## src/rtl/calc_ctrl.sv

```systemverilog
// Keypad-command sequencer: builds decimal operands, drives the ALU start/done handshake and
// publishes display value/status. Define CALC_CHAIN_EN to let an operator in ENTER_B chain ops.
module calc_ctrl #(
  parameter int unsigned DATA_W      = 27,
  parameter int unsigned MAX_DIGITS  = 8,
  parameter int unsigned ALU_TIMEOUT = 64
) (
  input  logic              i_clk,
  input  logic              i_rst_n,
  input  logic [3:0]        i_cmd,
  input  logic              i_cmd_valid,
  output logic              o_cmd_ready,
  output logic              o_alu_start,
  output logic [1:0]        o_alu_op,
  output logic [DATA_W-1:0] o_alu_a,
  output logic [DATA_W-1:0] o_alu_b,
  input  logic              i_alu_done,
  input  logic [DATA_W-1:0] i_alu_result,
  input  logic              i_alu_err,
  output logic [DATA_W-1:0] o_disp_value,
  output logic [3:0]        o_disp_digits,
  output logic [1:0]        o_status
);

  localparam logic [2:0] ST_ENTER_A = 3'd0;
  localparam logic [2:0] ST_OP_WAIT = 3'd1;
  localparam logic [2:0] ST_ENTER_B = 3'd2;
  localparam logic [2:0] ST_EXEC    = 3'd3;
  localparam logic [2:0] ST_RESULT  = 3'd4;
  localparam logic [2:0] ST_ERROR   = 3'd5;

  localparam int unsigned TMO_W       = $clog2(ALU_TIMEOUT + 1);
  localparam logic [TMO_W-1:0] TMO_LAST = TMO_W'(ALU_TIMEOUT - 1);
  localparam logic [3:0]       MAX_CNT  = 4'(MAX_DIGITS);

  logic [2:0]        r_state, w_state_d;
  logic [DATA_W-1:0] r_a, w_a_d, r_b, w_b_d, r_disp, w_disp_d;
  logic [1:0]        r_op, w_op_d, r_status, w_status_d;
  logic [3:0]        r_cnt, w_cnt_d;
  logic [TMO_W-1:0]  r_tmo, w_tmo_d;
  logic              r_start, r_ready;
  logic              w_go, w_acc, w_is_dig, w_is_op, w_is_clr, w_is_eq;
  logic [1:0]        w_cmd_op;
  logic [DATA_W-1:0] w_dig;
`ifdef CALC_CHAIN_EN
  logic              r_chain, w_chain_d;
  logic [1:0]        r_chain_op, w_chain_op_d;
`endif

  assign w_acc    = i_cmd_valid && r_ready;
  assign w_is_dig = (i_cmd <= 4'd9);
  assign w_is_op  = (i_cmd == 4'd10) || (i_cmd == 4'd11) || (i_cmd == 4'd12);
  assign w_is_clr = (i_cmd == 4'd13);
  assign w_is_eq  = (i_cmd == 4'd14);
  assign w_dig    = DATA_W'(i_cmd);
  assign w_cmd_op = (i_cmd == 4'd10) ? 2'b00 : (i_cmd == 4'd11) ? 2'b01 : 2'b10;

  always_comb begin
    w_state_d = r_state;
    w_a_d     = r_a;
    w_b_d     = r_b;
    w_op_d    = r_op;
    w_cnt_d   = r_cnt;
    w_tmo_d   = r_tmo;
    w_go      = 1'b0;
`ifdef CALC_CHAIN_EN
    w_chain_d    = r_chain;
    w_chain_op_d = r_chain_op;
`endif
    // r_ready is low only in EXEC, so CLR here never aborts a running operation
    if (w_acc && w_is_clr) begin
      w_a_d     = '0;
      w_b_d     = '0;
      w_cnt_d   = '0;
      w_state_d = ST_ENTER_A;
    end else begin
      unique case (r_state)
        ST_ENTER_A: begin
          if (w_acc && w_is_dig && (r_cnt < MAX_CNT)) begin
            w_a_d   = r_a * DATA_W'(10) + w_dig;
            w_cnt_d = r_cnt + 4'd1;
          end else if (w_acc && w_is_op) begin
            w_op_d    = w_cmd_op;
            w_state_d = ST_OP_WAIT;
          end
        end
        ST_OP_WAIT: begin
          if (w_acc && w_is_dig) begin
            w_b_d     = w_dig;
            w_cnt_d   = 4'd1;
            w_state_d = ST_ENTER_B;
          end else if (w_acc && w_is_op) begin
            w_op_d = w_cmd_op;
          end else if (w_acc && w_is_eq) begin
            w_b_d = r_a;
            w_go  = 1'b1;
          end
        end
        ST_ENTER_B: begin
          if (w_acc && w_is_dig && (r_cnt < MAX_CNT)) begin
            w_b_d   = r_b * DATA_W'(10) + w_dig;
            w_cnt_d = r_cnt + 4'd1;
          end else if (w_acc && w_is_eq) begin
            w_go = 1'b1;
          end
`ifdef CALC_CHAIN_EN
          else if (w_acc && w_is_op) begin
            w_chain_d    = 1'b1;
            w_chain_op_d = w_cmd_op;
            w_go         = 1'b1;
          end
`endif
        end
        ST_EXEC: begin
          if (i_alu_done && i_alu_err) begin
            w_state_d = ST_ERROR;
          end else if (i_alu_done) begin
            w_a_d     = i_alu_result;
            w_state_d = ST_RESULT;
`ifdef CALC_CHAIN_EN
            if (r_chain) begin
              w_op_d    = r_chain_op;
              w_state_d = ST_OP_WAIT;
            end
`endif
          end else if (r_tmo == TMO_LAST) begin
            w_state_d = ST_ERROR;
          end else if (r_tmo != '1) begin
            w_tmo_d = r_tmo + 1'b1;
          end
`ifdef CALC_CHAIN_EN
          if (w_state_d != ST_EXEC) w_chain_d = 1'b0;
`endif
        end
        ST_RESULT: begin
          if (w_acc && w_is_dig) begin
            w_a_d     = w_dig;
            w_cnt_d   = 4'd1;
            w_state_d = ST_ENTER_A;
          end else if (w_acc && w_is_op) begin
            w_op_d    = w_cmd_op;
            w_state_d = ST_OP_WAIT;
          end else if (w_acc && w_is_eq) begin
            w_go = 1'b1;
          end
        end
        ST_ERROR: ;
        default: w_state_d = ST_ENTER_A;
      endcase
    end
    if (w_go) begin
      w_state_d = ST_EXEC;
      w_tmo_d   = '0;
    end
  end

  always_comb begin
    w_disp_d   = w_a_d;
    w_status_d = 2'b00;
    unique case (w_state_d)
      ST_ENTER_B: w_disp_d = w_b_d;
      ST_EXEC:    w_status_d = 2'b01;
      ST_RESULT:  w_status_d = 2'b10;
      ST_ERROR: begin
        w_disp_d   = '0;
        w_status_d = 2'b11;
      end
      default: ;
    endcase
  end

  always_ff @(posedge i_clk or negedge i_rst_n) begin
    if (!i_rst_n) begin
      r_state  <= ST_ENTER_A;
      r_a      <= '0;
      r_b      <= '0;
      r_op     <= 2'b00;
      r_cnt    <= '0;
      r_tmo    <= '0;
      r_start  <= 1'b0;
      r_ready  <= 1'b1;
      r_disp   <= '0;
      r_status <= 2'b00;
`ifdef CALC_CHAIN_EN
      r_chain    <= 1'b0;
      r_chain_op <= 2'b00;
`endif
    end else begin
      r_state  <= w_state_d;
      r_a      <= w_a_d;
      r_b      <= w_b_d;
      r_op     <= w_op_d;
      r_cnt    <= w_cnt_d;
      r_tmo    <= w_tmo_d;
      r_start  <= w_go;
      r_ready  <= (w_state_d != ST_EXEC);
      r_disp   <= w_disp_d;
      r_status <= w_status_d;
`ifdef CALC_CHAIN_EN
      r_chain    <= w_chain_d;
      r_chain_op <= w_chain_op_d;
`endif
    end
  end

  assign o_cmd_ready   = r_ready;
  assign o_alu_start   = r_start;
  assign o_alu_op      = r_op;
  assign o_alu_a       = r_a;
  assign o_alu_b       = r_b;
  assign o_disp_value  = r_disp;
  assign o_disp_digits = r_cnt;
  assign o_status      = r_status;

endmodule

```

## config.mk

```make
export PLATFORM = ihp-sg13g2
export DESIGN_NAME = calc_ctrl
export DESIGN_NICKNAME = d
export VERILOG_FILES = /design/src/rtl/calc_ctrl.sv
export SDC_FILE = /design/constraint.sdc
export NUM_CORES = 1
export LEC_CHECK = 0
export BUFFER_PORTS_ARGS = -buffer_cell sg13g2_buf_1
export CAP_MARGIN = 15
export CELL_PAD_IN_SITES_DETAIL_PLACEMENT = 1
export CELL_PAD_IN_SITES_GLOBAL_PLACEMENT = 2
export CORE_AREA = 30 30 294 231
export CTS_CLUSTER_DIAMETER = 100
export DETAILED_ROUTE_END_ITERATION = 6
export DIE_AREA = 0 0 324 261
export PLACE_DENSITY = 0.89
export SYNTH_ARGS = -nofsm -noshare
export SYNTH_HDL_FRONTEND = slang
export SYNTH_SLANG_ARGS = --single-unit
```

## constraint.sdc

```tcl
create_clock -name i_clk -period 5.88 [get_ports i_clk]
set_input_delay 0 -clock i_clk [delete_from_list [all_inputs] [get_ports i_clk]]
set_output_delay 0 -clock i_clk [all_outputs]
set_load 0.02 [all_outputs]
```

==> flow_summary.json, run 1 <==
{
  "status": "complete, but fails checks",
  "violations": "fanout limit",
  "rsz0062_at_grt": "no",
  "grt_overflow_total": 0,
  "ant_nets": 0,
  "fin_util": 0.4239,
  "p_comb_frac": 0.588,
  "setup_ws_ps": 2402,
  "syn_inst": 1737,
  "seqCellArea_sq_um": 4899,
  "slew_headroom": 0.7842,
  "synthesis.area_sq_um": 21200,
  "worstMarginPinSlew_ps": 541.2,
  "cts_resized": 0,
  "drc": 0,
  "cts_max_path_buffers": 2,
  "syn_to_final_growth_pct": 5.545,
  "firstDrtPassIters": 5,
  "cts_sinks": 100,
  "p_sw_frac": 0.4528,
  "p_clk_frac": 0.124,
  "wirelength_mm": 61.50,
  "totalPowerFinal_mw": 5.145,
  "io_pins": 127,
  "p_seq_frac": 0.288,
  "period_minus_slack_ps": 3478,
  "max_freq_mhz": 287.6,
  "avgViaCountPerCell": 6.784,
  "antennaDiodeCount": 0,
  "gp_congestion": 0.5313,
  "grt_usage": 0.09198,
  "cts_root_buf": "buf_8",
  "antenna_found_initial": 0,
  "tap_cells": 0,
  "hp-class": "input pin to register",
  "whs_ps": 14.53,
  "die_y_um": 261,
  "numCtsBuffers": 17,
  "synth.distinct_cells": 37,
  "clkLatencyLatePin_ps": 310,
  "arrival_ps": 3640,
  "syn_avg_cell_area_sq_um": 12.21,
  "multi_input_area_sq_um": 13810,
  "tns_ps": 0,
  "switchingPower_mw": 2.329,
  "grt_first_pass_wirelength_mm": 92.87,
  "layout.nets": 1901,
  "skew_ps": 8.589,
  "maxCapViolations": 0,
  "crit_fanout": 8,
  "path_class": "register to register",
  "crit_path_end_kind": "register",
  "yosys_warnings": 1,
  "setup_violations": 0,
  "dp_hpwl_mm": 50.99,
  "row_count": 53,
  "drive_gt1_frac": 0.01813,
  "yosysSeqAreaShare": 0.2311,
  "die_width_um": 324,
  "power_density_nw_per_um2": 229.9,
  "fillers": 4045,
  "grt_start_max_net_pins": 17,
  "wl_per_cell_um": 32.80,
  "synth_seq_cells": 100,
  "start_kind": "register",
  "drv_fanout": 1,
  "coreArea_sq_um": 52790,
  "synth_flop_cell": "dfrbpq_1",
  "crit_required_ps": 6050,
  "initial_core_util": 0.4016,
  "synth_nets": 1773,
  "hold_viol": 0,
  "drtIter0Drc": 717,
  "vias": 12720,
  "pre_cts_slack_ps": 2480,
  "io_buffers": 126,
  "die_area_sq_um": 84560,
  "peakVddDrop_uv": 4135,
  "leakagePower_nw": 1792,
  "holdBufCountCts": 16,
  "finalMaxSlewViolations": 0,
  "cts_setup_buffers": 0,
  "internal-power_mw": 2.814,
  "min_period_over_period": 0.5914,
  "clkTransAtPathRegs_ps": 30,
  "grt_pass1_vias": 13030,
  "cts_tree": "built",
  "htreeDepth": 4
}
## per-stage QoR
step	instance area (sq um)	cells
final	22380	1875
after global routing	22380	1875
after CTS	22380	1875
after detailed placement	21300	1830
after global placement	21300	1830
after floorplan	21200	1737
## layer usage
metal   GRT usage  part of all wire  wire length [um]  vias up
Metal3     0.1509              0.46             28230      289
Metal4   0.002997             0.030              1861        0
Metal2     0.2215              0.51             31410     6134
Metal5          0                 0                 0        -
Metal1          -                 -                 -     6297
## placed cells by master, fill, tap and decap left out
| master | count |
|---|---|
| nand3_1 | 73 |
| a221oi_1 | 73 |
| xor2_1 | 46 |
| a22oi_1 | 30 |
| a21o_1 | 49 |
| inv_2 | 3 |
| or4_1 | 7 |
| and4_1 | 3 |
| buf_8 | 1 |
| nor3_1 | 67 |
| and3_1 | 21 |
| o21ai_1 | 187 |
| dfrbpq_1 | 100 |
| nand2b_2 | 1 |
| nor2b_1 | 45 |
| a21oi_2 | 3 |
| buf_16 | 16 |
| dlygate4sd3_1 | 16 |
| nand2b_1 | 64 |
| mux2_2 | 1 |
| and2_1 | 54 |
| buf_1 | 314 |
| nand4_1 | 18 |
| mux2_1 | 13 |
| nand2_1 | 140 |
| or2_1 | 36 |
| a21oi_1 | 113 |
| nor2_1 | 152 |
| nor3_2 | 3 |
| nor4_1 | 12 |
| nor4_2 | 5 |
| nand3b_1 | 13 |
| inv_1 | 65 |
| nor2_2 | 1 |
| or3_1 | 28 |
| xnor2_1 | 102 |
## final cells by class
cell class	count	area share
sequential	100	0.2189
clock inverter	12	0.002919
clock buffer	17	0.03348
inverter	56	0.01386
timing repair buffer	330	0.1135
multi-input combinational	1360	0.6173
## registers in the layout, summed over array words and instances (netlist names)
name,cells
o_cmd_ready,1
r_state,3
o_alu_start,1
r_tmo,7
o_disp_digits,4
o_status,1
o_alu_op,2
o_alu_a,27
o_alu_b,27
o_disp_value,27
## synthesized netlist by cell type, drive strengths merged (14+ instances only)
cell type / count / area, sq um
a21o: 49 / 622.3
a21oi: 116 / 1069
a221oi: 73 / 1060
a22oi: 30 / 325.5
and2: 54 / 489.9
and3: 21 / 266.7
buf: 221 / 2179
dfrbpq: 100 / 4899
inv: 56 / 310.3
mux2: 14 / 255.8
nand2: 140 / 1016
nand2b: 65 / 595.1
nand3: 73 / 662.3
nand4: 18 / 196.0
nor2: 153 / 1114
nor2b: 45 / 408.2
nor3: 70 / 656.8
nor4: 17 / 239.5
o21ai: 187 / 1696
or2: 36 / 326.6
or3: 28 / 355.6
xnor2: 102 / 1481
xor2: 46 / 667.7
## worst max-delay path, stage by stage (launching register included)
cell	delay (ps)
dfrbpq_1	190
buf_1	160
buf_1	200
buf_1	200
xnor2_1	220
nor2_1	120
nor4_1	180
a22oi_1	200
xnor2_1	170
nand4_1	290
nor4_2	310
nand4_1	320
or4_1	330
nor4_2	130
mux2_2	220
and2_1	80
o21ai_1	40
## worst paths after layout
path                                 startpoint                         end  slack, ps  cells past startpoint
setup / recovery           o_alu_a[7]$_DFF_PN0_  o_disp_value[26]$_DFF_PN0_       2400                     16
hold / removal                 i_alu_result[14]       o_alu_a[14]$_DFF_PN0_         10                      3
setup reg to reg           o_alu_a[7]$_DFF_PN0_  o_disp_value[26]$_DFF_PN0_       2400                     16
hold reg to reg            r_tmo[6]$_DFFE_PN0P_        r_tmo[6]$_DFFE_PN0P_        270                      1
max in group asynchronous               i_rst_n       o_alu_a[19]$_DFF_PN0_       4670                      6
min in group asynchronous               i_rst_n        r_state[2]$_DFF_PN0_         60                      1
## power groups by stage
| stage | registers, mW | logic, mW | clock network (mW) |
|---|---|---|---|
| after floorplan | 1.49 | 2.28 | 0 |
| after global placement | 1.48 | 2.89 | 0 |
| after detailed placement | 1.49 | 2.97 | 0 |
| after CTS | 1.48 | 3.00 | 0.643 |
| after global routing | 1.51 | 3.29 | 0.669 |
| final | 1.48 | 3.03 | 0.637 |
## cell families (layout without fill, tap and decap cells)
| group | count (synthesis) | count (layout) | share of synthesized area |
|---|---|---|---|
| AOI/OAI and AO/OA | 455 | 455 | 0.2251 |
| xor gates and xnor gates | 148 | 148 | 0.1013 |
| buffers and inverters | 277 | 415 | 0.1174 |
| DFF | 100 | 100 | 0.2311 |
| muxes | 14 | 14 | 0.01207 |
| and+or+nand+nor | 743 | 743 | 0.3130 |
No activity file was read; power rests on OpenSTA's default activity.
==> run 2: changes to the inputs <==
- CORE_AREA: 30 30 294 231 -> 30 30 320 251
- DIE_AREA: 0 0 324 261 -> 0 0 350 281
- PLACE_DENSITY: 0.89 -> 0.79
- clock period: 5.88 -> 3.1 ns (I/O delays scaled with it)
==> flow_summary.json, run 2 (synthesized netlist as in run 1, its figures left out) <==
{
  "status": "complete, but fails checks",
  "violations": "fanout limit",
  "hold_viol": 0,
  "finalMaxSlewViolations": 0,
  "dp_hpwl_mm": 54.29,
  "htreeDepth": 4,
  "avgViaCountPerCell": 6.681,
  "path_class": "register to register",
  "grt_first_pass_wirelength_mm": 96.71,
  "max_freq_mhz": 337.7,
  "grt_usage": 0.08361,
  "antennaDiodeCount": 0,
  "p_comb_frac": 0.591,
  "totalPowerFinal_mw": 9.973,
  "multi_input_area_sq_um": 13820,
  "vias": 12750,
  "antenna_found_initial": 0,
  "start_kind": "register",
  "ant_nets": 0,
  "crit_required_ps": 3190,
  "wl_per_cell_um": 33.98,
  "cts_tree": "built",
  "switchingPower_mw": 4.532,
  "tap_cells": 0,
  "power_density_nw_per_um2": 441.8,
  "final_cell_mix": "buf_1, o21ai_1, nor2_1, nand2_1, a21oi_1",
  "drc": 0,
  "whs_ps": 33.42,
  "drv_fanout": 1,
  "die_area_sq_um": 98350,
  "crit_path_end_kind": "register",
  "cts_root_buf": "buf_16",
  "clkLatencyLatePin_ps": 230,
  "clkTransAtPathRegs_ps": 30,
  "p_sw_frac": 0.4544,
  "maxCapViolations": 0,
  "worstMarginPinSlew_ps": 720.1,
  "period_minus_slack_ps": 2961,
  "die_width_um": 350,
  "numCtsBuffers": 17,
  "layout.nets": 1934,
  "holdBufCountCts": 0,
  "io_pins": 127,
  "final_common_cell": "buf_1",
  "cts_max_path_buffers": 2,
  "leakagePower_nw": 2447,
  "firstDrtPassIters": 4,
  "initial_core_util": 0.3341,
  "coreArea_sq_um": 63460,
  "row_count": 58,
  "cts_sinks": 100,
  "min_period_over_period": 0.9553,
  "syn_to_final_growth_pct": 6.461,
  "final_area_sq_um": 22570,
  "seqCellArea_sq_um": 4901,
  "p_seq_frac": 0.286,
  "die_y_um": 281,
  "grt_overflow_total": 0,
  "skew_ps": 10.23,
  "gp_congestion": 0.5186,
  "peakVddDrop_uv": 8173,
  "io_buffers": 126,
  "grt_pass1_vias": 13330,
  "slew_headroom": 0.7128,
  "internal-power_mw": 5.439,
  "setup_violations": 0,
  "arrival_ps": 3050,
  "drtIter0Drc": 670,
  "wirelength_mm": 64.83,
  "fillers": 4883,
  "grt_start_max_net_pins": 17,
  "p_clk_frac": 0.123,
  "drive_gt1_frac": 0.03459,
  "dpl_cell_area_sq_um": 21550,
  "hp-class": "input pin to register",
  "crit_fanout": 7
}
==> run 2: metrics by stage <==
stage / cells / TNS (ps) / util / setup slack (ps)
3_3_place_gp: 1858 / 0 / 0.3396 / 127.5
6_report: 1908 / 0 / 0.3557 / 138.6
3_5_place_dp: 1858 / -12.72 / 0.3396 / -12.67
2_1_floorplan: 1737 / 0 / - / 565.2
5_1_grt: 1908 / -54.09 / 0.3557 / -21.24
4_1_cts: 1888 / 0 / 0.3529 / 13.32
==> run 2: area by class of cell <==
cell class	instances	share of cell area
Clock buffer	17	0.03416
Clock inverter	12	0.002894
Inverter	56	0.01374
Multi-Input combinational cell	1360	0.6123
Sequential cell	100	0.2171
Timing Repair Buffer	363	0.1198
==> run 2: timing repair <==
| action | in CTS | in global routing |
|---|---|---|
| pin swaps | 1 | 13 |
| setup buffers | 1 | 20 |
| endpoints found under the setup margin | 3 | 14 |
| resized for setup | 0 | 8 |
==> run 2: path summary, 6_finish.rpt <==
path                                              end                 start  cells past startpoint  slack, ps
setup reg to reg           o_disp_value[26]$_DFF_PN0_  o_alu_a[4]$_DFF_PN0_                     17        140
max in group asynchronous  o_disp_value[15]$_DFF_PN0_               i_rst_n                      5       2090
setup / recovery           o_disp_value[26]$_DFF_PN0_  o_alu_a[4]$_DFF_PN0_                     17        140
hold / removal                   o_alu_a[0]$_DFF_PN0_       i_alu_result[0]                      3         30
min in group asynchronous       o_alu_start$_DFF_PN0_               i_rst_n                      1        190
hold reg to reg                  r_tmo[6]$_DFFE_PN0P_  r_tmo[6]$_DFFE_PN0P_                      1        280
==> run 2: worst max-delay path, cell delays in order (launching register included) <==
cell	delay (ps)
dfrbpq_1	220
buf_2	130
buf_2	120
nand2b_1	130
a21oi_1	120
o21ai_1	150
buf_1	100
a221oi_1	280
or3_1	190
nand4_1	130
nor4_2	210
nand4_1	160
buf_2	130
or4_1	280
nor4_2	140
mux2_2	230
and2_1	90
o21ai_1	40
==> run 2: power groups by stage <==
stage / Combinational, mW / Sequential, mW / Clock, mW
finish: 5.89 / 2.86 / 1.23
global route: 6.44 / 2.91 / 1.29
CTS: 5.81 / 2.85 / 1.23
detailed placement: 5.76 / 2.87 / 0
global placement: 5.62 / 2.85 / 0
floorplan: 4.32 / 2.82 / 0
==> run 2: layer usage <==
| metal | global-route usage | vias up | wire (um) |
|---|---|---|---|
| Metal1 | - | 6367 | - |
| Metal2 | 0.1970 | 6166 | 33330 |
| Metal3 | 0.1409 | 215 | 29940 |
| Metal4 | 0.001571 | 0 | 1559 |
| Metal5 | 0 | - | 0 |
==> run 3: changes to the inputs <==
- PLACE_DENSITY: 0.79 -> 0.87
==> flow_summary.json, run 3 (synthesized netlist as in run 1, its figures left out) <==
{
  "path_class": "register to register",
  "wl_metal2_mm": 32.81,
  "start_kind": "register",
  "max_freq_mhz": 341.0,
  "layout.nets": 1941,
  "power_density_nw_per_um2": 440.2,
  "crit_required_ps": 3200,
  "antenna_found_initial": 0,
  "cts_root_buf": "buf_16",
  "arrival_ps": 3030,
  "grt_first_pass_wirelength_mm": 96.57,
  "path_cells": "buf_1 -> nand2b_1 -> nor3_1 -> nor2_1 -> a221oi_1 -> buf_2 -> mux2_1 -> nor4_2 -> nand3_1 -> nor4_1 -> nand3_1 -> nor4_1 -> xor2_1 -> xnor2_1 -> o21ai_1",
  "vias": 13110,
  "drive_gt1_frac": 0.03185,
  "leakagePower_nw": 2435,
  "p_clk_frac": 0.124,
  "drc": 0,
  "wirelength_mm": 64.98,
  "io_buffers": 126,
  "io_pins": 127,
  "min_period_over_period": 0.9458,
  "whs_ps": 64.16,
  "initial_core_util": 0.3341,
  "grt_usage": 0.08323,
  "grt_overflow_total": 0,
  "p_seq_frac": 0.289,
  "peakVddDrop_uv": 4869,
  "skew_ps": 12.68,
  "worstMarginPinSlew_ps": 489.4,
  "maxCapViolations": 0,
  "antennaDiodeCount": 0,
  "ant_nets": 0,
  "setup_ws_ps": 167.9,
  "die_width_um": 350,
  "holdBufCountCts": 0,
  "internal-power_mw": 5.436,
  "finalMaxSlewViolations": 0,
  "cts_sinks": 100,
  "cpLargestDelayFamily": "simple AND/OR/NAND/NOR gates",
  "syn_to_final_growth_pct": 6.615,
  "dp_hpwl_mm": 53.90,
  "fin_util": 0.3562,
  "placed_cells": 1863,
  "hp-class": "input pin to register",
  "totalPowerFinal_mw": 9.950,
  "clkLatencyLatePin_ps": 230,
  "setup_violations": 0,
  "grt_pass1_vias": 13280,
  "pre_cts_slack_ps": 114.8,
  "r2r_setup_slack_ps": 170,
  "wl_metal4_mm": 2.445,
  "final_cell_mix": "buf_1, o21ai_1, nor2_1, nand2_1, a21oi_1",
  "firstDrtPassIters": 5,
  "critical_path_buf_inv_count": 2,
  "die_y_um": 281,
  "grt_start_max_net_pins": 17,
  "startpoint": "o_alu_b[9]$_DFF_PN0_",
  "crit_end": "o_disp_value[26]$_DFF_PN0_",
  "drv_fanout": 1,
  "final_common_cell": "buf_1",
  "hold_viol": 0,
  "htreeDepth": 4,
  "tap_cells": 0,
  "p_comb_frac": 0.586,
  "numCtsBuffers": 17,
  "wl_metal3_mm": 29.68,
  "row_count": 58,
  "slowest_delay_ps": 280,
  "wl_per_cell_um": 33.93,
  "stdcell_count": 1915,
  "slew_headroom": 0.8048,
  "cts_tree": "built",
  "clkTransAtPathRegs_ps": 30,
  "cp_slowest_cell": "dfrbpq_1",
  "coreArea_sq_um": 63460,
  "switchingPower_mw": 4.512,
  "fillers": 4920,
  "status": "complete, but fails checks",
  "r2r_end": "o_disp_value[26]$_DFF_PN0_",
  "drtIter0Drc": 784,
  "r2r_cells": 15,
  "die_area_sq_um": 98350,
  "crit_fanout": 8,
  "avgViaCountPerCell": 6.845,
  "cp.depth": 15,
  "r2r_start": "o_alu_b[9]$_DFF_PN0_",
  "violations": "fanout limit",
  "p_sw_frac": 0.4534,
  "crit_path_end_kind": "register",
  "gp_congestion": 0.5161,
  "cts_max_path_buffers": 2,
  "period_minus_slack_ps": 2932
}
## run 3: cell types whose count changed in the layout (fill, tap and decap cells not counted), sizes merged
| cell | before | now |
|---|---|---|
| buf | 380 | 387 |
## run 3: cell type report
type	count	area [sq um]	area share
Clock inverter	12	65.32	0.002889
Timing Repair Buffer	370	2745	0.1214
Multi-Input combinational cell	1360	13810	0.6111
Sequential cell	100	4899	0.2167
Clock buffer	17	771.1	0.03411
Inverter	56	310.3	0.01373
## run 3: layer usage
layer / up-vias / part of all wire / GRT usage
Metal5: - / 0.00068 / 0
Metal4: 12 / 0.038 / 0.0003820
Metal3: 376 / 0.46 / 0.1379
Metal2: 6336 / 0.50 / 0.2002
Metal1: 6384 / - / -
## run 3: through the flow
| step | setup TNS, ps | area [sq um] |
|---|---|---|
| floorplan | 0 | 21200 |
| global placement | 0 | 21580 |
| detailed placement | 0 | 21580 |
| CTS | 0 | 22420 |
| global route | -76.54 | 22610 |
| finish | 0 | 22610 |
## run 3: worst min-delay path by stage
stage | start | to | slack (ps) | cells after the start
after floorplan | i_rst_n | o_alu_a[0]$_DFF_PN0_ | 100 | 0
after global placement | r_tmo[6]$_DFFE_PN0P_ | r_tmo[6]$_DFFE_PN0P_ | 270 | 1
after detailed placement | o_disp_value[3]$_DFF_PN0_ | o_disp_value[3] | 270 | 1
after CTS | i_alu_result[18] | o_alu_a[18]$_DFF_PN0_ | 30 | 3
after global routing | i_alu_result[8] | o_alu_a[8]$_DFF_PN0_ | 40 | 3
final | i_alu_result[3] | o_alu_a[3]$_DFF_PN0_ | 60 | 3
## run 3: power groups by stage
| stage | clock network, mW | registers, mW | logic (mW) |
|---|---|---|---|
| after floorplan | 0 | 2.82 | 4.32 |
| after global placement | 0 | 2.87 | 5.54 |
| after detailed placement | 0 | 2.89 | 5.70 |
| after CTS | 1.24 | 2.87 | 5.75 |
| after global routing | 1.29 | 2.93 | 6.39 |
| final | 1.24 | 2.88 | 5.83 |
## run 3: worst register-to-register path, stage delays in order (launching register included)
cell	delay, ps
dfrbpq_1	280
buf_1	220
nand2b_1	130
nor3_1	120
nor2_1	70
a221oi_1	180
buf_2	150
mux2_1	190
nor4_2	230
nand3_1	130
nor4_1	160
nand3_1	190
nor4_1	280
xor2_1	200
xnor2_1	190
o21ai_1	80
## run 3: repair_timing
| item | in CTS | in global routing |
|---|---|---|
| endpoints found under the setup margin | 0 | 16 |
| setup buffers | 0 | 23 |
| resized for setup | 0 | 3 |
